This design was run with a modified .lib file in place of the original IHP SG13G2 PDK's. Gate delays, capacitances and power were changed (see the excerpt below), so these are not the results of the original IHP SG13G2. The PDK's .lef, .gds and wire RC files are unchanged.

==> config.mk <==
export PLATFORM = ihp-sg13g2
export DESIGN_NAME = dmem_arbiter
export DESIGN_NICKNAME = d
export VERILOG_FILES = /design/src/rtl/dmem_arbiter.sv
export SDC_FILE = /design/constraint.sdc
export NUM_CORES = 1
export LEC_CHECK = 0
export ABC_AREA = 1
export BUFFER_PORTS_ARGS = -buffer_cell sg13g2_buf_2
export CAP_MARGIN = 20
export CORE_ASPECT_RATIO = 1.5
export CORE_UTILIZATION = 30
export DETAILED_ROUTE_END_ITERATION = 12
export LIB_FILES = /design/modified/sg13g2_stdcell_typ_1p20V_25C.lib
export PLACE_DENSITY = 0.49
export SETUP_SLACK_MARGIN = 0.15
export SLEW_MARGIN = 20
export SYNTH_ARGS = -nofsm -noshare
export SYNTH_HDL_FRONTEND = slang
export SYNTH_SLANG_ARGS = --single-unit
==> constraint.sdc <==
create_clock -name clk -period 1.15 [get_ports clk]
set_clock_uncertainty 0.15 [all_clocks]
set_input_delay 0.115 -clock clk [delete_from_list [all_inputs] [get_ports clk]]
set_output_delay 0.115 -clock clk [all_outputs]
set_load 0.03 [all_outputs]
==> src/rtl/dmem_arbiter.sv <==
// Data-memory arbiter between the CPU load/store port and a DMA/loader port.
// CPU wins by default; a starved DMA request is forced through and then gets a short burst.
module dmem_arbiter #(
   parameter int MAX_WAIT  = 4,
   parameter int DMA_BURST = 4
) (
   input  logic        clk,
   input  logic        reset,
   input  logic        cpu_req,
   input  logic        cpu_we,
   input  logic [31:0] cpu_addr,
   input  logic [31:0] cpu_wdata,
   output logic        cpu_gnt,
   output logic        cpu_stall,
   output logic        cpu_rvalid,
   output logic [31:0] cpu_rdata,
   input  logic        dma_req,
   input  logic        dma_we,
   input  logic [31:0] dma_addr,
   input  logic [31:0] dma_wdata,
   output logic        dma_gnt,
   output logic        dma_rvalid,
   output logic [31:0] dma_rdata,
   output logic        mem_we,
   output logic        mem_re,
   output logic [31:0] mem_addr,
   output logic [31:0] mem_wdata,
   input  logic [31:0] mem_rdata
);

   localparam int WW = $clog2(MAX_WAIT + 2);
   localparam int BW = $clog2(DMA_BURST + 2);

   typedef enum logic [1:0] {S_IDLE, S_CPU_PRI, S_DMA_BURST} state_t;

   state_t        r_state;
   logic [WW-1:0] r_wait_cnt;
   logic [BW-1:0] r_burst_cnt;
   logic          r_tag_vld;
   logic          r_tag_dma;
   logic [31:0]   r_cpu_rdata;
   logic [31:0]   r_dma_rdata;
   logic [31:0]   r_last_addr;
   logic [31:0]   r_last_wdata;

   logic          w_cpu_req;
   logic          w_dma_req;
   logic          w_forced;
   logic          w_cpu_gnt;
   logic          w_dma_gnt;
   logic          w_any_gnt;
   logic          w_gnt_we;
   logic [31:0]   w_gnt_addr;
   logic [31:0]   w_gnt_wdata;
   logic          w_burst_last;
   logic          w_cpu_rvalid;
   logic          w_dma_rvalid;

   // Requests are masked while reset is held so no grant can leak out combinationally.
   assign w_cpu_req = cpu_req & reset;
   assign w_dma_req = dma_req & reset;
   assign w_forced  = (r_wait_cnt == WW'(MAX_WAIT));

   always_comb begin
      w_dma_gnt = 1'b0;
      w_cpu_gnt = 1'b0;
      if (r_state == S_DMA_BURST) begin
         w_dma_gnt = w_dma_req;
      end else begin
         w_dma_gnt = w_dma_req & (~w_cpu_req | w_forced);
         w_cpu_gnt = w_cpu_req & ~w_dma_gnt;
      end
   end

   // The forced grant that opens a burst is its first beat, so the last in-burst beat is DMA_BURST-1.
   assign w_burst_last = (int'(r_burst_cnt) + 1 >= DMA_BURST - 1);

   assign w_any_gnt   = w_cpu_gnt | w_dma_gnt;
   assign w_gnt_we    = w_dma_gnt ? dma_we    : cpu_we;
   assign w_gnt_addr  = w_dma_gnt ? dma_addr  : cpu_addr;
   assign w_gnt_wdata = w_dma_gnt ? dma_wdata : cpu_wdata;

   assign cpu_gnt   = w_cpu_gnt;
   assign dma_gnt   = w_dma_gnt;
   assign cpu_stall = cpu_req & ~w_cpu_gnt;
   assign mem_we    = w_any_gnt &  w_gnt_we;
   assign mem_re    = w_any_gnt & ~w_gnt_we;
   assign mem_addr  = w_any_gnt ? w_gnt_addr  : r_last_addr;
   assign mem_wdata = w_any_gnt ? w_gnt_wdata : r_last_wdata;

   assign w_cpu_rvalid = r_tag_vld & ~r_tag_dma;
   assign w_dma_rvalid = r_tag_vld &  r_tag_dma;
   assign cpu_rvalid   = w_cpu_rvalid;
   assign dma_rvalid   = w_dma_rvalid;
   assign cpu_rdata    = w_cpu_rvalid ? mem_rdata : r_cpu_rdata;
   assign dma_rdata    = w_dma_rvalid ? mem_rdata : r_dma_rdata;

   always_ff @(posedge clk or negedge reset) begin
      if (!reset) begin
         r_state     <= S_IDLE;
         r_wait_cnt  <= '0;
         r_burst_cnt <= '0;
      end else begin
         if (w_dma_req & ~w_dma_gnt) begin
            if (!w_forced) r_wait_cnt <= r_wait_cnt + 1'b1;
         end else begin
            r_wait_cnt <= '0;
         end
         case (r_state)
            S_IDLE, S_CPU_PRI: begin
               if (w_dma_gnt & w_cpu_req) begin
                  r_state     <= S_DMA_BURST;
                  r_burst_cnt <= '0;
               end else if (r_state == S_IDLE && w_cpu_gnt) begin
                  r_state <= S_CPU_PRI;
               end else if (r_state == S_CPU_PRI && !w_cpu_req && !w_dma_req) begin
                  r_state <= S_IDLE;
               end
            end
            S_DMA_BURST: begin
               if (!w_dma_req) begin
                  r_state <= S_CPU_PRI;
               end else begin
                  r_burst_cnt <= r_burst_cnt + 1'b1;
                  if (w_burst_last) r_state <= S_CPU_PRI;
               end
            end
            default: r_state <= S_IDLE;
         endcase
      end
   end

   // Read tag and per-port data hold; mem_rdata arrives the cycle after mem_re.
   always_ff @(posedge clk or negedge reset) begin
      if (!reset) begin
         r_tag_vld    <= 1'b0;
         r_tag_dma    <= 1'b0;
         r_cpu_rdata  <= '0;
         r_dma_rdata  <= '0;
         r_last_addr  <= '0;
         r_last_wdata <= '0;
      end else begin
         r_tag_vld <= mem_re;
         r_tag_dma <= w_dma_gnt;
         if (w_cpu_rvalid) r_cpu_rdata <= mem_rdata;
         if (w_dma_rvalid) r_dma_rdata <= mem_rdata;
         if (w_any_gnt) begin
            r_last_addr  <= w_gnt_addr;
            r_last_wdata <= w_gnt_wdata;
         end
      end
   end

endmodule

==> ihp-sg13g2_excerpts/config.mk <==
# Excerpt of ihp-sg13g2/config.mk
# A value set with ?= is a default, which the design's own settings replace.
export DONT_USE_CELLS += \
sg13g2_lgcp_1 \
sg13g2_sighold \
sg13g2_slgcp_1 \
sg13g2_dfrbp_2
export IO_PLACER_V ?= Metal2
export IO_PLACER_H ?= Metal3
export CORE_MARGIN ?= 17.5
export PLACE_DENSITY ?= 0.65
export MIN_ROUTING_LAYER    ?= Metal2
export MAX_ROUTING_LAYER    ?= Metal5
==> ihp-sg13g2_excerpts/tech.lef <==
# Excerpt of ihp-sg13g2/lef/sg13g2_tech.lef
LAYER Metal1
  TYPE ROUTING ;
  DIRECTION HORIZONTAL ;
  PITCH 0.42 ;
  WIDTH 0.16 ;
END Metal1
LAYER Metal2
  TYPE ROUTING ;
  DIRECTION VERTICAL ;
  PITCH 0.48 ;
  WIDTH 0.20 ;
END Metal2
LAYER Metal3
  TYPE ROUTING ;
  DIRECTION HORIZONTAL ;
  PITCH 0.42 ;
  WIDTH 0.20 ;
END Metal3
LAYER Metal4
  TYPE ROUTING ;
  DIRECTION VERTICAL ;
  PITCH 0.48 ;
  WIDTH 0.20 ;
END Metal4
LAYER Metal5
  TYPE ROUTING ;
  DIRECTION HORIZONTAL ;
  PITCH 0.42 ;
  WIDTH 0.20 ;
END Metal5
# Excerpt of ihp-sg13g2/lef/sg13g2_stdcell.lef
SITE CoreSite
  CLASS CORE ;
  SIZE 0.48 BY 3.78 ;
END CoreSite
==> ihp-sg13g2_excerpts/setRC.tcl <==
# Excerpt of ihp-sg13g2/setRC.tcl
# Resistance in kohm and capacitance in pF, per um of wire. Final timing uses extracted values instead.
set_layer_rc -layer Metal2 -resistance 2.53519E-03 -capacitance 1.69121E-04
set_layer_rc -layer Metal3 -resistance 1.54329E-03 -capacitance 1.82832E-04
set_layer_rc -layer Metal4 -resistance 6.31424E-04 -capacitance 1.66454E-04
set_layer_rc -layer Metal5 -resistance 6.84051E-04 -capacitance 8.57431E-05
set_wire_rc -signal -resistance 2.07259E-03 -capacitance 1.73072E-04
set_wire_rc -clock -resistance 2.48603E-03 -capacitance 1.44812E-04
==> ihp-sg13g2_excerpts/modified/cells.lib <==
/* Modified .lib (not the original IHP SG13G2 values) */
/* An excerpt, not the whole library; the values are the modified ones that the flow read. It holds,
   for a selection of cell families, the type with the most instances after synthesis of the first
   run. It also covers part of the worst setup path after synthesis of the first run. Some of that
   path's arcs have their delay table, with only the index points near the path's slews and loads.
   The other tables are samples, cut to their first index points. Other cells, attributes and tables
   are omitted. */
/* /design/modified/sg13g2_stdcell_typ_1p20V_25C.lib (modified) */
library (sg13g2_stdcell_typ_1p20V_25C) {
  delay_model : table_lookup;
  capacitive_load_unit (1,pf);
  leakage_power_unit : "1pW";
  time_unit : "1ns";
  voltage_unit : "1V";
  nom_voltage : 1.2;
  power_lut_template (POWER_7x7ds1) {
    variable_1 : input_transition_time;
    variable_2 : total_output_net_capacitance;
  }
  lu_table_template (TIMING_DELAY_7x7ds1) {
    variable_1 : input_net_transition;
    variable_2 : total_output_net_capacitance;
  }
  power_lut_template (passive_POWER_7x1ds1) {
    variable_1 : input_transition_time;
  }
  cell (sg13g2_a21oi_1) {
    area : 9.072;
    cell_leakage_power : 109.898;
    pin (Y) {
      direction : "output";
      function : "!((A1*A2)+B1)";
      timing () {
        related_pin : "A1";
        timing_sense : negative_unate;
        timing_type : combinational;
        cell_rise (TIMING_DELAY_7x7ds1) {
          index_1 ("0.0186, 0.0966");
          index_2 ("0.001, 0.0234");
          values ( \
            "0.0473793, 0.18049", \
            "0.0733743, 0.213274" \
          );
        }
      }
    }
    pin (A1) {
      direction : "input";
      capacitance : 0.00310434;
      rise_capacitance : 0.0030755;
      fall_capacitance : 0.00313318;
    }
    pin (A2) {
      direction : "input";
      capacitance : 0.00314097;
      rise_capacitance : 0.00318869;
      fall_capacitance : 0.00309325;
    }
    pin (B1) {
      direction : "input";
      capacitance : 0.00296464;
      rise_capacitance : 0.00303726;
      fall_capacitance : 0.00289202;
    }
  }
  cell (sg13g2_and2_1) {
    area : 9.072;
    cell_leakage_power : 74.3094;
    pin (X) {
      direction : "output";
      function : "(A*B)";
      timing () {
        related_pin : "A";
        timing_sense : positive_unate;
        timing_type : combinational;
        cell_fall (TIMING_DELAY_7x7ds1) {
          index_1 ("0.0186, 0.0966, 0.174");
          index_2 ("0.001, 0.0234");
          values ( \
            "0.0451044, 0.0898384", \
            "0.07195, 0.117799", \
            "0.0886824, 0.135814" \
          );
        }
      }
    }
    pin (A) {
      direction : "input";
      capacitance : 0.00183064;
      rise_capacitance : 0.00183195;
      fall_capacitance : 0.00182933;
    }
    pin (B) {
      direction : "input";
      capacitance : 0.00182601;
      rise_capacitance : 0.00186444;
      fall_capacitance : 0.00178757;
    }
  }
  cell (sg13g2_buf_1) {
    area : 7.2576;
    cell_leakage_power : 82.7377;
    pin (X) {
      direction : "output";
      function : "A";
    }
    pin (A) {
      direction : "input";
      capacitance : 0.00194652;
      rise_capacitance : 0.00197175;
      fall_capacitance : 0.00192128;
    }
  }
  cell (sg13g2_buf_4) {
    area : 14.5152;
    pin (X) {
      direction : "output";
      function : "A";
      timing () {
        related_pin : "A";
        timing_sense : positive_unate;
        timing_type : combinational;
        cell_rise (TIMING_DELAY_7x7ds1) {
          index_1 ("0.0186, 0.0966");
          index_2 ("0.001, 0.0936");
          values ( \
            "0.0559815, 0.115713", \
            "0.088924, 0.14959" \
          );
        }
      }
    }
    pin (A) {
      direction : "input";
      capacitance : 0.00318385;
      rise_capacitance : 0.00331891;
      fall_capacitance : 0.00304879;
    }
  }
  cell (sg13g2_buf_8) {
    area : 23.5872;
    pin (X) {
      direction : "output";
      function : "A";
      timing () {
        related_pin : "A";
        timing_sense : positive_unate;
        timing_type : combinational;
        cell_rise (TIMING_DELAY_7x7ds1) {
          index_1 ("0.0186, 0.0966, 0.174");
          index_2 ("0.001, 0.1872, 0.312");
          values ( \
            "0.0441376, 0.101682, 0.136337", \
            "0.074006, 0.132479, 0.167016", \
            "0.093438, 0.153462, 0.187925" \
          );
        }
      }
    }
    pin (A) {
      direction : "input";
      capacitance : 0.00736657;
      rise_capacitance : 0.00748961;
      fall_capacitance : 0.00724354;
    }
  }
  cell (sg13g2_dfrbpq_1) {
    area : 48.9888;
    cell_leakage_power : 311.415;
    pin (Q) {
      direction : "output";
      function : "IQ";
      timing () {
        related_pin : "CLK";
        timing_sense : non_unate;
        timing_type : rising_edge;
        cell_fall (TIMING_DELAY_7x7ds1) {
          index_1 ("0.0186, 0.0966");
          index_2 ("0.001, 0.0234");
          values ( \
            "0.109542, 0.148474", \
            "0.136245, 0.175266" \
          );
        }
      }
    }
    pin (CLK) {
      direction : "input";
      capacitance : 0.00252041;
      rise_capacitance : 0.00270211;
      fall_capacitance : 0.00230842;
      internal_power () {
        rise_power (passive_POWER_7x1ds1) {
          index_1 ("0.0186, 0.0966, 0.174");
          values ( \
            "0.0115991, 0.0111935, 0.0112212" \
          );
        }
      }
    }
    pin (D) {
      direction : "input";
      capacitance : 0.00129185;
      rise_capacitance : 0.00128267;
      fall_capacitance : 0.00130105;
    }
    pin (RESET_B) {
      direction : "input";
      capacitance : 0.00462886;
      rise_capacitance : 0.0046379;
      fall_capacitance : 0.00462133;
    }
    ff (IQ,IQN) {
      clear : "RESET_B'";
      clocked_on : "CLK";
      next_state : "D";
    }
  }
  cell (sg13g2_inv_1) {
    area : 5.4432;
    cell_leakage_power : 38.432;
    pin (Y) {
      direction : "output";
      function : "!(A)";
      timing () {
        related_pin : "A";
        timing_sense : negative_unate;
        timing_type : combinational;
        cell_rise (TIMING_DELAY_7x7ds1) {
          index_1 ("0.0186, 0.0966, 0.174");
          index_2 ("0.001, 0.0234, 0.039");
          values ( \
            "0.0162461, 0.0670686, 0.101228", \
            "0.0314684, 0.100629, 0.13615", \
            "0.0390728, 0.127214, 0.166877" \
          );
        }
      }
    }
    pin (A) {
      direction : "input";
      capacitance : 0.00278143;
      rise_capacitance : 0.00283162;
      fall_capacitance : 0.00273124;
    }
  }
  cell (sg13g2_nand2_1) {
    area : 7.2576;
    cell_leakage_power : 49.5598;
    pin (Y) {
      direction : "output";
      function : "!(A*B)";
      timing () {
        related_pin : "A";
        timing_sense : negative_unate;
        timing_type : combinational;
        cell_rise (TIMING_DELAY_7x7ds1) {
          index_1 ("0.0186, 0.0966");
          index_2 ("0.001, 0.0234");
          values ( \
            "0.016357, 0.0625394", \
            "0.031468, 0.0932494" \
          );
        }
      }
      internal_power () {
        related_pin : "B";
        rise_power (POWER_7x7ds1) {
          index_1 ("0.0186, 0.0966");
          index_2 ("0.001, 0.0234, 0.039");
          values ( \
            "0.00141943, 0.00152679, 0.00150883", \
            "0.00130842, 0.00142773, 0.00143152" \
          );
        }
      }
    }
    pin (A) {
      direction : "input";
      capacitance : 0.00259734;
      rise_capacitance : 0.00263488;
      fall_capacitance : 0.0025598;
    }
    pin (B) {
      direction : "input";
      capacitance : 0.00268031;
      rise_capacitance : 0.00278643;
      fall_capacitance : 0.00257418;
    }
  }
  cell (sg13g2_nor2b_1) {
    area : 9.072;
    cell_leakage_power : 98.9961;
    pin (Y) {
      direction : "output";
      function : "!(A+!B_N)";
      timing () {
        related_pin : "A";
        timing_sense : negative_unate;
        timing_type : combinational;
        cell_fall (TIMING_DELAY_7x7ds1) {
          index_1 ("0.0186, 0.0966");
          index_2 ("0.001, 0.0234, 0.039");
          values ( \
            "0.0137749, 0.0464389, 0.0681729", \
            "0.0271399, 0.0754664, 0.0990883" \
          );
        }
      }
      internal_power () {
        related_pin : "B_N";
        rise_power (POWER_7x7ds1) {
          index_1 ("0.0186, 0.0966, 0.174");
          index_2 ("0.001, 0.0234");
          values ( \
            "0.00349267, 0.00362656", \
            "0.00341292, 0.0035843", \
            "0.00338622, 0.00354363" \
          );
        }
      }
    }
    pin (A) {
      direction : "input";
      capacitance : 0.00274807;
      rise_capacitance : 0.00281754;
      fall_capacitance : 0.00267861;
    }
    pin (B_N) {
      direction : "input";
      capacitance : 0.00212997;
      rise_capacitance : 0.00215836;
      fall_capacitance : 0.0021016;
    }
  }
  cell (sg13g2_nor2b_2) {
    area : 12.7008;
    pin (Y) {
      direction : "output";
      function : "!(A+!B_N)";
      timing () {
        related_pin : "A";
        timing_sense : negative_unate;
        timing_type : combinational;
        cell_rise (TIMING_DELAY_7x7ds1) {
          index_1 ("0.0186, 0.0966");
          index_2 ("0.001, 0.0468, 0.078");
          values ( \
            "0.0193548, 0.105158, 0.161968", \
            "0.0323223, 0.127413, 0.184311" \
          );
        }
      }
    }
    pin (A) {
      direction : "input";
      capacitance : 0.00533135;
      rise_capacitance : 0.0054783;
      fall_capacitance : 0.00518441;
    }
    pin (B_N) {
      direction : "input";
      capacitance : 0.00251964;
      rise_capacitance : 0.00256152;
      fall_capacitance : 0.00247776;
    }
  }
  cell (sg13g2_o21ai_1) {
    area : 9.072;
    cell_leakage_power : 88.648;
    pin (Y) {
      direction : "output";
      function : "!((A1+A2)*B1)";
      timing () {
        related_pin : "A1";
        timing_sense : negative_unate;
        timing_type : combinational;
        cell_rise (TIMING_DELAY_7x7ds1) {
          index_1 ("0.0186, 0.0966");
          index_2 ("0.001, 0.0234");
          values ( \
            "0.0655047, 0.219154", \
            "0.0934413, 0.250911" \
          );
        }
      }
    }
    pin (A1) {
      direction : "input";
      capacitance : 0.00242752;
      rise_capacitance : 0.00249421;
      fall_capacitance : 0.00236082;
    }
    pin (A2) {
      direction : "input";
      capacitance : 0.00240523;
      rise_capacitance : 0.00253983;
      fall_capacitance : 0.00227064;
    }
    pin (B1) {
      direction : "input";
      capacitance : 0.00231093;
      rise_capacitance : 0.00237573;
      fall_capacitance : 0.00224614;
    }
  }
  cell (sg13g2_xnor2_1) {
    area : 14.5152;
    cell_leakage_power : 111.017;
    pin (Y) {
      direction : "output";
      function : "!(A^B)";
      timing () {
        related_pin : "A";
        timing_sense : non_unate;
        timing_type : combinational;
        cell_rise (TIMING_DELAY_7x7ds1) {
          index_1 ("0.0186, 0.0966");
          index_2 ("0.001, 0.0234");
          values ( \
            "0.0636434, 0.218106", \
            "0.0958672, 0.255742" \
          );
        }
      }
    }
    pin (A) {
      direction : "input";
      capacitance : 0.00590288;
      rise_capacitance : 0.00593773;
      fall_capacitance : 0.00586803;
    }
    pin (B) {
      direction : "input";
      capacitance : 0.00534273;
      rise_capacitance : 0.00536509;
      fall_capacitance : 0.00532036;
    }
  }
}
(results with the modified .lib)
== Yosys cells after proc, flatten, opt, wreduce, memory -nomap -nowiden ==
Index checks and enable logic that the tools add are counted.
Word-level totals
  register bits after elaboration: 138
  latch bits: 0
  memory bits (writable): 0
  memory bits (read-only): 0
  word-level logic and storage cells: 70
  memories kept: 0
Operators by class
  add/subtract/negate cells: 3
  multiply operators: 0
  div/mod/pow operators: 0
  magnitude comparators: 1
  eq/ne operators: 8
  shift-type cells: 0
  multiplexer cells: 20
  bitwise gates (word level): 19
  reduce and logical (&&, ||, !) cells: 10
Operators by type and width (number)
  $mux 32: 6
  $mux 3: 4
  $and 1x1->1: 11
  $mux 2: 5
  $add 3x1->3 const B: 2
  $ne 2x2->1 const B: 3
  $not 1->1: 6
  $pmux 3 s2: 1
  $add 3x1->4 const B: 1
  $ge 4x2->1 const B: 1
  $ne 4x4->1 const B: 1
  $pmux 2 s2: 1
  $eq 3x3->1 const B: 1
  $logic_and 1x1->1: 3
  $mux 1: 3
  $ne 3x3->1 const B: 1
  $reduce_and 3->1: 1
  $eq 2x1->1 const B: 1
  $eq 2x2->1 const B: 1
  $logic_not 1->1: 2
  $logic_not 2->1: 1
  $or 1x1->1: 2
  $reduce_and 2->1: 1
  $reduce_bool 2->1: 1
  $reduce_or 2->1: 1

== Longest topological paths before layout ==
Gate-level depths: netlist of the first run.
  depth after elaboration: 11
  mapped depth: 13
  depth with buffers taken out: 11

== Worst setup path before layout of the first run ==
Ideal clock, no wire load.
  kind: register to register
  start point: reg r_wait_cnt[0]
  end point: reg r_last_addr[15]
  setup time: 0.117 ns
  data arrival time: 0.726 ns
  data required time: 0.883 ns
  slack: 0.157 ns
  cell stages (with the launch flop): 12
  buffers on the path: 3
  period minus slack after synthesis: 0.993 ns
  path through: dfrbpq_1 > nor3_1 > nor2b_1 > nor2b_2 > nor2_1 > and2_1 > buf_2 > nor2_2 > buf_8 > buf_4 > nor3_1 > nor2_1
Between the ends
  word-level cells in the longest chain between the ends: 8
RTL lines
  from (decl): RTL line 37  | logic [WW-1:0] r_wait_cnt;
  from (signal assigned): RTL line 105  | if (!w_forced) r_wait_cnt <= r_wait_cnt + 1'b1;
  $eq 3x3->1: RTL line 62  | assign w_forced = (r_wait_cnt == WW'(MAX_WAIT));
  $or 1x1->1: RTL line 70  | w_dma_gnt = w_dma_req & (~w_cpu_req | w_forced);
  $and 1x1->1: RTL line 70
  $not 1->1: RTL line 71  | w_cpu_gnt = w_cpu_req & ~w_dma_gnt;
  $and 1x1->1: RTL line 71
  $mux 1: RTL line 67  | if (r_state == S_DMA_BURST) begin
  net cpu_gnt: RTL line 13  | output logic cpu_gnt,
  $or 1x1->1: RTL line 78  | assign w_any_gnt = w_cpu_gnt | w_dma_gnt;
  $mux 32
  net mem_addr[15]: RTL line 26  | output logic [31:0] mem_addr,
  to (signal assigned): RTL line 148  | r_last_addr <= w_gnt_addr;
  to (decl): RTL line 43  | logic [31:0] r_last_addr;
The timed path passes the listed nets, and every way through them passes these cells.
A chain may end at the register's enable or synchronous reset.

== Worst setup path after layout of the first run ==
  start point: reg r_wait_cnt[2]
  end point: reg r_state[0]
Between the ends
  word-level cells in the longest chain between the ends: 10
RTL lines
  $eq 3x3->1 *: RTL line 62
  $or 1x1->1 *: RTL line 70
  $and 1x1->1 *: RTL line 70
  $not 1->1: RTL line 71
  $and 1x1->1: RTL line 71
  $mux 1: RTL line 67
  $logic_and 1x1->1: RTL line 114  | end else if (r_state == S_IDLE && w_cpu_gnt) begin
  $mux 2: RTL line 114
  $mux 2: RTL line 111  | if (w_dma_gnt & w_cpu_req) begin
  $pmux 2 s2: RTL line 109  | case (r_state)
  to (signal assigned): RTL line 112  | r_state <= S_DMA_BURST;
  to (signal assigned): RTL line 115  | r_state <= S_CPU_PRI;
  to (signal assigned): RTL line 117  | r_state <= S_IDLE;
  to (decl): RTL line 36  | state_t r_state;
Every way passes the cells marked *; elsewhere a longest branch is shown, timed or not.

== Cells and area after synthesis of the first run, for the excerpt's cell types ==
Instances and area
  dfrbpq_1: number 138, area of all instances 6760.5 um^2
  nor2b_1: number 135, area of all instances 1224.7 um^2
  nand2_1: number 46, area of all instances 333.8 um^2
  inv_1: number 41, area of all instances 223.2 um^2
  o21ai_1: number 34, area of all instances 308.4 um^2
  a21oi_1: number 33, area of all instances 299.4 um^2
  buf_1: number 16, area of all instances 116.1 um^2
  buf_8: number 9, area of all instances 212.3 um^2
  buf_4: number 6, area of all instances 87.1 um^2
  xnor2_1: number 1, area of all instances 14.5 um^2
  nor2b_2: number 1, area of all instances 12.7 um^2
  and2_1: number 1, area of all instances 9.1 um^2
  types not in the excerpt (12): number 268, area of all instances 2743.4 um^2
  total: number 729, area of all instances 12345.2 um^2

== Cell delays on the worst setup path before layout of the first run ==
Ideal clock, no wire load.
Launch
  kind: register to register
  clock arrival at the launching flip-flop: 0.0000 ns
Arcs
  dfrbpq_1: timing arc CLK -> Q, edge in and out rise -> fall, slew at the input 0.0000 ns, load capacitance 0.0112 pF, cell delay 0.1209 ns
  nor3_1: timing arc A -> Y, edge in and out fall -> rise, slew at the input 0.0310 ns, load capacitance 0.0028 pF, cell delay 0.0611 ns
  nor2b_1: timing arc A -> Y, edge in and out rise -> fall, slew at the input 0.0478 ns, load capacitance 0.0052 pF, cell delay 0.0260 ns
  nor2b_2: timing arc A -> Y, edge in and out fall -> rise, slew at the input 0.0188 ns, load capacitance 0.0084 pF, cell delay 0.0333 ns
  nor2_1: timing arc B -> Y, edge in and out rise -> fall, slew at the input 0.0337 ns, load capacitance 0.0018 pF, cell delay 0.0177 ns
  and2_1: timing arc A -> X, edge in and out fall -> fall, slew at the input 0.0133 ns, load capacitance 0.0022 pF, cell delay 0.0457 ns
  buf_2: timing arc A -> X, edge in and out fall -> fall, slew at the input 0.0154 ns, load capacitance 0.0378 pF, cell delay 0.0861 ns
  nor2_2: timing arc B -> Y, edge in and out fall -> rise, slew at the input 0.0544 ns, load capacitance 0.0075 pF, cell delay 0.0391 ns
  buf_8: timing arc A -> X, edge in and out rise -> rise, slew at the input 0.0345 ns, load capacitance 0.0437 pF, cell delay 0.0635 ns
  buf_4: timing arc A -> X, edge in and out rise -> rise, slew at the input 0.0282 ns, load capacitance 0.0280 pF, cell delay 0.0775 ns
  nor3_1: timing arc C -> Y, edge in and out rise -> fall, slew at the input 0.0356 ns, load capacitance 0.0027 pF, cell delay 0.0208 ns
  nor2_1: timing arc B -> Y, edge in and out fall -> rise, slew at the input 0.0168 ns, load capacitance 0.0313 pF, cell delay 0.1339 ns
End of the path
  data arrival time: 0.7256 ns
  data required time: 0.8831 ns
  slack: 0.1575 ns

(results with the modified .lib)
==> qor.csv, run 1 <==
stage;metric;value;unit
routing;Iteration-0 DRC Markers;409;
worst_setup_path;CP Capture Type;flip-flop;
timing;crit share post-route;127;%
clock_tree;clock root buffer master;buf_8;
timing;fmax;687;MHz
synthesis;register bit count reported by yosys;138;
placement;Setup WS pre-CTS;-0.169;ns
floorplanning;I/O pin total;301;
finish;# diodes;0;
timing;Setup Total Neg Slack;-14.81;ns
routing;drt drc;0;
timing;min Tclk post-route;1.46;ns
power;Peak VDD IR;9.30;mV
clock_tree;TritonCTS Buffers;49;
global_routing;vias in the first global route;7460;
floorplanning;Tapcells;0;
job;max_cap viols;0;
status;failing checks;max-fanout violations, negative setup slack;
timing;RSZ-0062 raised after global routing;yes;
floorplanning;Die ar.;0.0569;sq mm
floorplanning;row cnt;65;
routing;final WL;40400;um
timing;pins over their slew limit;0;
synthesis;mapped cell area;0.0123;sq mm
routing;WL/cell;26.4;um
timing;Setup WS post-layout;-0.307;ns
clock_tree;CTS max path bufs;3;
global_routing;initial antenna violation count;0;
timing;max-fanout violation count;1;
timing;slew margin rel.;92.0;%
floorplanning;Die Y;283;um
finish;nets;1691;
synthesis;YS warnings;1;
worst_setup_path;CP startpoint kind;flip-flop;
clock_tree;Worst-path clk slew;0.02;ns
timing;Final Setup Violations;79;
finish;final core utilization;62.5;%
synthesis;post-synthesis sequential area ratio;54.8;%
finish;leading cell type in the layout, fill and taps excluded;buf_2;
floorplanning;die width;201;um
worst_setup_path;Worst EP required;1.18;ns
routing;post-route ant nets;0;
global_routing;first-pass GRT wire length;54100;um
timing;Final Hold Vio Count;0;
power;leakage;1120;nW
finish;fraction of layout cells with a size suffix above 1;46.9;%
worst_setup_path;CP max FO;3;
clock_tree;CTS tree;done;
worst_hold_path;Hold WC Path Type;input pin to flip-flop;
global_routing;GRT Total Usage;8.42;%
placement;post-detail-place hpwl;26600;um
global_routing;largest net degree at the start of global routing;17;
worst_setup_path;critical path arrival;1.49;ns
placement;GP Congestion;0.580;
finish;commonest cells after routing, fill and taps aside;226 x buf_2, 212 x buf_1, 187 x buf_8;
floorplanning;Core Area;0.0406;sq mm
synthesis;Post-Syn Nets;895;
global_routing;GRT overflow;0;
synthesis;Distinct cells, synth;24;
synthesis;syn_area_per_cell;16.9;sq um
routing;via count;7613;
placement;PortBufs;300;
floorplanning;initial cell density of the core;30.4;%
timing;Least-Margin Pin Slew;0.200;ns
worst_setup_path;kind of critical path;flip-flop to flip-flop;
timing;hold slack;0.0212;ns
finish;synth-to-layout area growth;105;%
routing;routed vias/inst;4.97;
clock_tree;Sink Count;138;
clock_tree;Skew-Pair Late Insertion Delay;0.26;ns
synthesis;Synth Instances;729;
status;status;finished with violations;
routing;drt pass-1 iters;4;
power;P per Cell Area;807;mW/mm^2
clock_tree;H-tree Lvls;5;
-- cell usage after synthesis, drive strengths merged --
master,instances,area share [%]
nand2,48,2.9
xnor2,1,0.12
buf,44,5.8
nor2b,136,10
dfrbpq,138,55
nand2b,1,0.073
a21oi,33,2.4
o21ai,34,2.5
nor3,71,7.6
inv,46,2.2
nor2,175,11
and2,1,0.073
nand3,1,0.073
-- final cells by class --
| cell class | count | area (sq um) |
|---|---|---|
| Inverter | 46 | 290 |
| Sequential cell | 138 | 6760 |
| Clock inverter | 10 | 54.4 |
| Multi-Input combinational cell | 501 | 5300 |
| Clock buffer | 49 | 1500 |
| Fill cell | 1856 | 15200 |
| Timing Repair Buffer | 789 | 11400 |
-- registers in the layout (all words and copies together) (netlist names) --
register	flops
r_cpu_rdata	32
r_dma_rdata	32
r_last_addr	32
r_last_wdata	32
r_burst_cnt	3
r_wait_cnt	3
r_state	2
r_tag_dma	1
r_tag_vld	1
-- path summary, 6_finish.rpt --
check                                            from                         end  slack (ns)  cells past startpoint
setup / recovery              r_wait_cnt[2]$_DFF_PN0_      r_state[0]$_DFFE_PN0P_       -0.31                     25
hold / removal                           dma_addr[18]   r_last_addr[18]$_DFF_PN0_        0.02                      6
setup reg to reg              r_wait_cnt[2]$_DFF_PN0_      r_state[0]$_DFFE_PN0P_       -0.31                     25
hold reg to reg            r_last_wdata[18]$_DFF_PN0_  r_last_wdata[18]$_DFF_PN0_        0.04                      2
max in group asynchronous                       reset  r_burst_cnt[0]$_DFFE_PN0P_        0.28                      5
min in group asynchronous                       reset     r_wait_cnt[2]$_DFF_PN0_        0.05                      3
-- critical path: stages (launching register included) --
cell	delay, ns
dfrbpq_1	0.12
inv_2	0.02
nor3_2	0.05
nor2b_2	0.03
nor2b_2	0.04
buf_1	0.06
buf_1	0.05
buf_1	0.05
buf_1	0.05
buf_1	0.05
buf_1	0.04
buf_1	0.04
buf_1	0.05
buf_1	0.05
buf_1	0.05
buf_1	0.05
buf_1	0.05
buf_1	0.05
buf_2	0.06
buf_1	0.05
buf_1	0.05
nor3_2	0.02
nor3_2	0.07
nor2b_1	0.03
nor2b_1	0.03
nor2_1	0.02
-- power breakdown --
group	switching, W	total, W	internal [W]
clock	0.00164	0.00581	0.00416
sequential	0.000219	0.00838	0.00816
combinational	0.00288	0.00627	0.00339
total	0.00474	0.0205	0.0157
-- timing repair --
| item | CTS | global route |
|---|---|---|
| setup endpoints to repair | 190 | 196 |
| hold buffers | 157 | 0 |
| pin swaps | 8 | 80 |
| resized for setup | 297 | 312 |
| cloned | 0 | 0 |
| setup buffers | 41 | 133 |
| endpoints found under the hold margin | 133 | 0 |
-- metrics by stage --
stage	area (sq um)	total power, W	std cells
3_5_place_dp	15600	0.0119	1143
4_1_cts	21800	0.0191	1400
2_1_floorplan	12300	0.0104	729
6_report	25400	0.0205	1533
3_3_place_gp	15500	0.0119	1142
5_1_grt	25400	0.0212	1533
-- routing by layer --
| metal | GRT usage, % | routed length (um) | up-vias |
|---|---|---|---|
| Metal5 | 0 | 0 | - |
| Metal4 | 0.0914 | 1170 | 0 |
| Metal3 | 12.6 | 16100 | 122 |
| Metal2 | 21.8 | 23200 | 3489 |
| Metal1 | - | - | 4002 |
-- cells by family after synthesis --
family / Yosys count / share of synthesized area [%]
and+or+nand+nor: 433 / 32.2
DFF: 138 / 54.8
AOI/OAI and AO/OA: 67 / 4.92
xor gates and xnor gates: 1 / 0.118
buffers and inverters: 90 / 8.01
Note: power is estimated with default switching activity, not from simulation.
==> run 2, diff against run 1 <==
Settings changed: CTS_CLUSTER_DIAMETER set to 50, SKIP_CTS_REPAIR_TIMING set to 1.
(results with the modified .lib)
==> run 2 against run 1 <==
Effect of this change: global-route usage is 0.99 points lower; worst setup slack better by 0.13 ns; first-iteration DRC count is 16% lower; critical endpoint is now mem_wdata[11]; the flow still finishes with violations (max-fanout violations, negative setup slack); largest cell class unchanged; via count is 2.0% lower.
==> qor.csv, run 2 (synthesis results as in run 1) <==
stage;metric;value;unit
timing;fmax;752;MHz
routing;WL/cell;26.4;um
floorplanning;initial cell density of the core;30.4;%
global_routing;GRT overflow;0;
worst_setup_path;CP Capture Type;output pin;
routing;Metal2 wire length;22900;um
clock_tree;Sink Count;138;
global_routing;largest net degree at the start of global routing;17;
routing;final WL;39400;um
placement;post-detail-place hpwl;26600;um
worst_setup_path;critical path arrival;1.07;ns
routing;drt drc;0;
timing;min Tclk post-route;1.33;ns
floorplanning;row cnt;65;
global_routing;vias in the first global route;6508;
global_routing;GRT Total Usage;7.43;%
worst_setup_path;CP delay by family, top;simple AND/OR/NAND/NOR gates;
finish;leading cell type in the layout, fill and taps excluded;buf_2;
floorplanning;Die ar.;0.0569;sq mm
worst_setup_path;kind of critical path;flip-flop to output pin;
floorplanning;Die Y;283;um
clock_tree;Skew-Pair Late Insertion Delay;0.26;ns
global_routing;initial antenna violation count;0;
timing;max-fanout violation count;1;
worst_setup_path;CP startpoint kind;flip-flop;
timing;crit share post-route;116;%
worst_setup_path;critical path's slowest cell;dfrbpq_1;
timing;Final Hold Vio Count;0;
worst_setup_path;CP max FO;7;
worst_setup_path;worst path bufs/invs;5;
timing;Final Setup Violations;83;
placement;GP Congestion;0.580;
worst_setup_path;slowest stage delay, CP;0.12;ns
routing;DR WL Metal3;15800;um
clock_tree;clock root buffer master;buf_8;
timing;Setup WS post-layout;-0.181;ns
status;failing checks;max-fanout violations, negative setup slack;
power;Peak VDD IR;9.46;mV
global_routing;first-pass GRT wire length;47100;um
finish;commonest cells after routing, fill and taps aside;228 x buf_2, 182 x buf_1, 176 x buf_8;
finish;fraction of layout cells with a size suffix above 1;46.2;%
clock_tree;H-tree Lvls;5;
finish;nets;1653;
floorplanning;die width;201;um
finish;# diodes;0;
job;max_cap viols;0;
placement;PortBufs;300;
timing;slew margin rel.;92.6;%
status;status;finished with violations;
floorplanning;Core Area;0.0406;sq mm
finish;synth-to-layout area growth;98.1;%
clock_tree;TritonCTS Buffers;49;
floorplanning;Tapcells;0;
power;P per Cell Area;823;mW/mm^2
routing;post-route ant nets;0;
timing;hold slack;0.0150;ns
clock_tree;CTS tree;done;
routing;via count;7461;
timing;pins over their slew limit;0;
worst_setup_path;critical-path cell list;inv_2, nor3_2, nor2b_2, nor2b_2, nor2_1, and2_1, nor2_2, inv_8, buf_8, buf_4, nor2_1, nor2_2, buf_4;
worst_setup_path;Worst EP required;0.88;ns
timing;Setup Total Neg Slack;-10.59;ns
routing;routed vias/inst;4.99;
routing;DR WL Metal4;751;um
floorplanning;I/O pin total;301;
routing;drt pass-1 iters;6;
clock_tree;CTS max path bufs;3;
worst_hold_path;Hold WC Path Type;input pin to flip-flop;
timing;RSZ-0062 raised after global routing;yes;
clock_tree;Worst-path clk slew;0.02;ns
routing;Iteration-0 DRC Markers;344;
timing;Least-Margin Pin Slew;0.186;ns
power;leakage;1140;nW
run 2: changes by cell type in the layout (fill, tap and decap cells not counted), moves of 2 or more:
cell    before  now
buf_1      212  182
nor2_1      34   44
nor2_2     141  131
nor3_1      11   21
buf_4        5   16
nor3_2      60   50
buf_16      51   40
buf_2      226  228
buf_8      187  176
run 2: power by group:
| part | switching (W) | internal (W) |
|---|---|---|
| Clock | 0.00164 | 0.00416 |
| Sequential | 0.000217 | 0.00816 |
| Combinational | 0.00282 | 0.00312 |
| Total | 0.00468 | 0.0154 |
run 2: path summary, 6_finish.rpt:
check | cells past startpoint | slack (ns) | to | from
worst max-delay path | 13 | -0.18 | mem_wdata[11] | r_wait_cnt[2]$_DFF_PN0_
max in group asynchronous | 5 | 0.31 | r_last_wdata[25]$_DFF_PN0_ | reset
worst min-delay path | 6 | 0.01 | r_last_addr[9]$_DFF_PN0_ | dma_addr[9]
worst min register to register | 2 | 0.04 | r_last_wdata[18]$_DFF_PN0_ | r_last_wdata[18]$_DFF_PN0_
worst max register to register | 14 | -0.02 | r_cpu_rdata[9]$_DFF_PN0_ | r_tag_vld$_DFF_PN0_
min in group asynchronous | 3 | 0.05 | r_wait_cnt[2]$_DFF_PN0_ | reset
run 2: final cells by class:
class	count	area [sq um]
fill	1964	16100
inverter	46	274
clock inverter	10	54.4
sequential	138	6760
clock buffer	49	1500
timing repair buffer	751	10700
multi-input combinational	501	5190
run 2: routing by layer:
metal	track usage [%]	part of all wire (%)
Metal2	18.2	58
Metal3	11.9	40
Metal4	0.122	1.9
Metal5	0	0
run 2: tightest hold or removal path, delay by kind of cell:
kind / cells / cell delay (ns)
buf+inv: 3 / 0.14
simple gates: 3 / 0.13
run 2: through the flow:
| step | utilization (%) | power, W | instances | setup slack (ns) | cell area [sq um] |
|---|---|---|---|---|---|
| after CTS | 42.2 | 0.0178 | 1202 | -0.386 | 17100 |
| final | 60.3 | 0.0201 | 1495 | -0.181 | 24500 |
| after floorplan | - | 0.0104 | 729 | 0.157 | 12300 |
| after global routing | 60.3 | 0.0209 | 1495 | -0.283 | 24500 |
| after detailed placement | 38.3 | 0.0119 | 1143 | -0.169 | 15600 |
| after global placement | 38.3 | 0.0119 | 1142 | -0.174 | 15500 |
==> run 3, diff against run 2 <==
Settings changed: PLACE_DENSITY 0.49 to 0.51.
Clock period 1.15 ns to 1.2 ns, I/O delays scaled along.
(results with the modified .lib)
==> run 3 against run 2 <==
Effect of this change: the run still ends with max-fanout violations, negative setup slack unresolved; critical endpoint is now mem_addr[24]; global-route usage shrank 0.056 points; register-to-register slack is essentially flat; sequential share of layout area fell by 0.42 points; largest power group unchanged; utilization up 0.93 points; via count is 1.6% higher; die area stayed put.
==> qor.csv, run 3 (synthesis results as in run 1) <==
stage;metric;value;unit
floorplanning;Tapcells;0;
global_routing;GRT overflow;0;
routing;drt drc;0;
timing;pins over their slew limit;0;
routing;final WL;40800;um
placement;PortBufs;300;
clock_tree;H-tree Lvls;5;
global_routing;initial antenna violation count;0;
worst_setup_path;CP Capture Type;output pin;
worst_hold_path;worst hold endpoint;r_state[1]$_DFFE_PN0P_;
clock_tree;CTS tree;done;
finish;nets;1629;
global_routing;first-pass GRT wire length;46700;um
timing;Setup WS post-layout;-0.118;ns
routing;WL/cell;27.7;um
routing;drt pass-1 iters;4;
timing;Final Setup Violations;68;
worst_setup_path;CP max FO;8;
routing;Iteration-0 DRC Markers;437;
worst_setup_path;CP startpoint kind;flip-flop;
worst_setup_path;R2R setup slack;-0.03;ns
routing;Metal2 wire length;23300;um
worst_setup_path;FF-to-FF Start;r_tag_vld$_DFF_PN0_;
clock_tree;CTS max path bufs;3;
timing;Final Hold Vio Count;0;
status;status;finished with violations;
global_routing;vias in the first global route;6477;
worst_hold_path;worst hold path stage count;8;
power;Peak VDD IR;7.21;mV
clock_tree;Sink Count;138;
clock_tree;clock root buffer master;buf_8;
worst_setup_path;FF-to-FF End;r_cpu_rdata[25]$_DFF_PN0_;
power;leakage;1140;nW
routing;routed vias/inst;5.16;
global_routing;GRT Total Usage;7.38;%
routing;via count;7584;
floorplanning;Die Y;283;um
floorplanning;row cnt;65;
routing;post-route ant nets;0;
worst_setup_path;critical path arrival;1.05;ns
power;Power Total;0.0194;W
power;P per Cell Area;781;mW/mm^2
routing;DR WL Metal3;16000;um
finish;Final Instance Count excl. Fillers;1471;
timing;fmax;759;MHz
status;failing checks;max-fanout violations, negative setup slack;
worst_hold_path;hold wc startpoint;dma_req;
timing;min Tclk post-route;1.32;ns
timing;max-fanout violation count;1;
timing;Least-Margin Pin Slew;0.178;ns
placement;post-detail-place hpwl;26400;um
finish;synth-to-layout area growth;101;%
clock_tree;Worst-path clk slew;0.02;ns
clock_tree;TritonCTS Buffers;49;
worst_setup_path;kind of critical path;flip-flop to output pin;
timing;slew margin rel.;92.9;%
finish;commonest cells after routing, fill and taps aside;222 x buf_2, 182 x buf_8, 163 x dlygate4sd3_1;
job;max_cap viols;0;
global_routing;largest net degree at the start of global routing;17;
placement;Cells after DPL;1142;
routing;DR WL Metal4;1550;um
finish;fraction of layout cells with a size suffix above 1;47.0;%
finish;# diodes;0;
floorplanning;initial cell density of the core;30.4;%
floorplanning;Core Area;0.0406;sq mm
floorplanning;die width;201;um
worst_hold_path;Hold WC Path Type;input pin to flip-flop;
clock_tree;Skew-Pair Late Insertion Delay;0.26;ns
worst_setup_path;Worst EP required;0.93;ns
placement;GP Congestion;0.565;
floorplanning;Die ar.;0.0569;sq mm
floorplanning;I/O pin total;301;
worst_setup_path;reg2reg path depth;15;
timing;RSZ-0062 raised after global routing;yes;
finish;leading cell type in the layout, fill and taps excluded;buf_2;
timing;crit share post-route;110;%
[run 3: cell count changes in the layout (fill, tap and decap cells not counted), sizes merged]
cell / before / now
buf: 642 / 613
dlygate4sd3: 158 / 163
[run 3: metrics by stage]
| step | utilization, % | hold slack [ns] | TNS (ns) | area, sq um | setup WS, ns |
|---|---|---|---|---|---|
| CTS | 42.2 | -0.161 | -19.53 | 17100 | -0.316 |
| global route | 61.2 | 0.0218 | -13.31 | 24800 | -0.200 |
| floorplan | - | 0.0213 | 0 | 12300 | 0.204 |
| detailed placement | 38.4 | 0.0470 | -2.27 | 15600 | -0.111 |
| global placement | 38.4 | 0.0438 | -1.95 | 15600 | -0.0888 |
| finish | 61.2 | 0.0244 | -5.33 | 24800 | -0.118 |
[run 3: worst max-delay path, stage by stage, from the launching register on]
cell and delay (ns):
dfrbpq_1 0.14, inv_2 0.03, nand2_2 0.03, buf_2 0.06, and2_1 0.08, nor2_2 0.04, buf_8 0.07, buf_16 0.07
buf_8 0.06, nor3_1 0.09, nor2_2 0.05, buf_8 0.06
[run 3: layout make-up]
type / instances / area, sq um
clock buffer: 49 / 1500
clock inverter: 10 / 54.4
fill: 1897 / 15700
inverter: 46 / 290
multi-input combinational: 501 / 5170
sequential: 138 / 6760
timing repair buffer: 727 / 11100
[run 3: worst max-delay path by stage]
stage	to	start	slack, ns
final	mem_addr[24]	r_state[0]$_DFFE_PN0P_	-0.12
after global routing	mem_addr[8]	r_wait_cnt[2]$_DFF_PN0_	-0.20
after CTS	mem_addr[27]	r_wait_cnt[2]$_DFF_PN0_	-0.32
after detailed placement	mem_addr[27]	reset	-0.11
after global placement	mem_addr[27]	reset	-0.09
after floorplan	mem_addr[15]	r_wait_cnt[0]$_DFF_PN0_	0.20
[run 3: per-layer routing]
layer   share of wire (%)  vias up  global-route usage (%)
Metal2                 57     3475                    18.4
Metal4                3.8       10                       0
Metal1                  -     3901                       -
Metal5              0.059        -                       0
Metal3                 39      198                    11.7
[run 3: power breakdown]
part	total [W]	switching [W]	internal, W
registers	0.00804	0.000214	0.00782
logic	0.00584	0.00273	0.00310
clock network	0.00553	0.00154	0.00399
total	0.0194	0.00448	0.0149
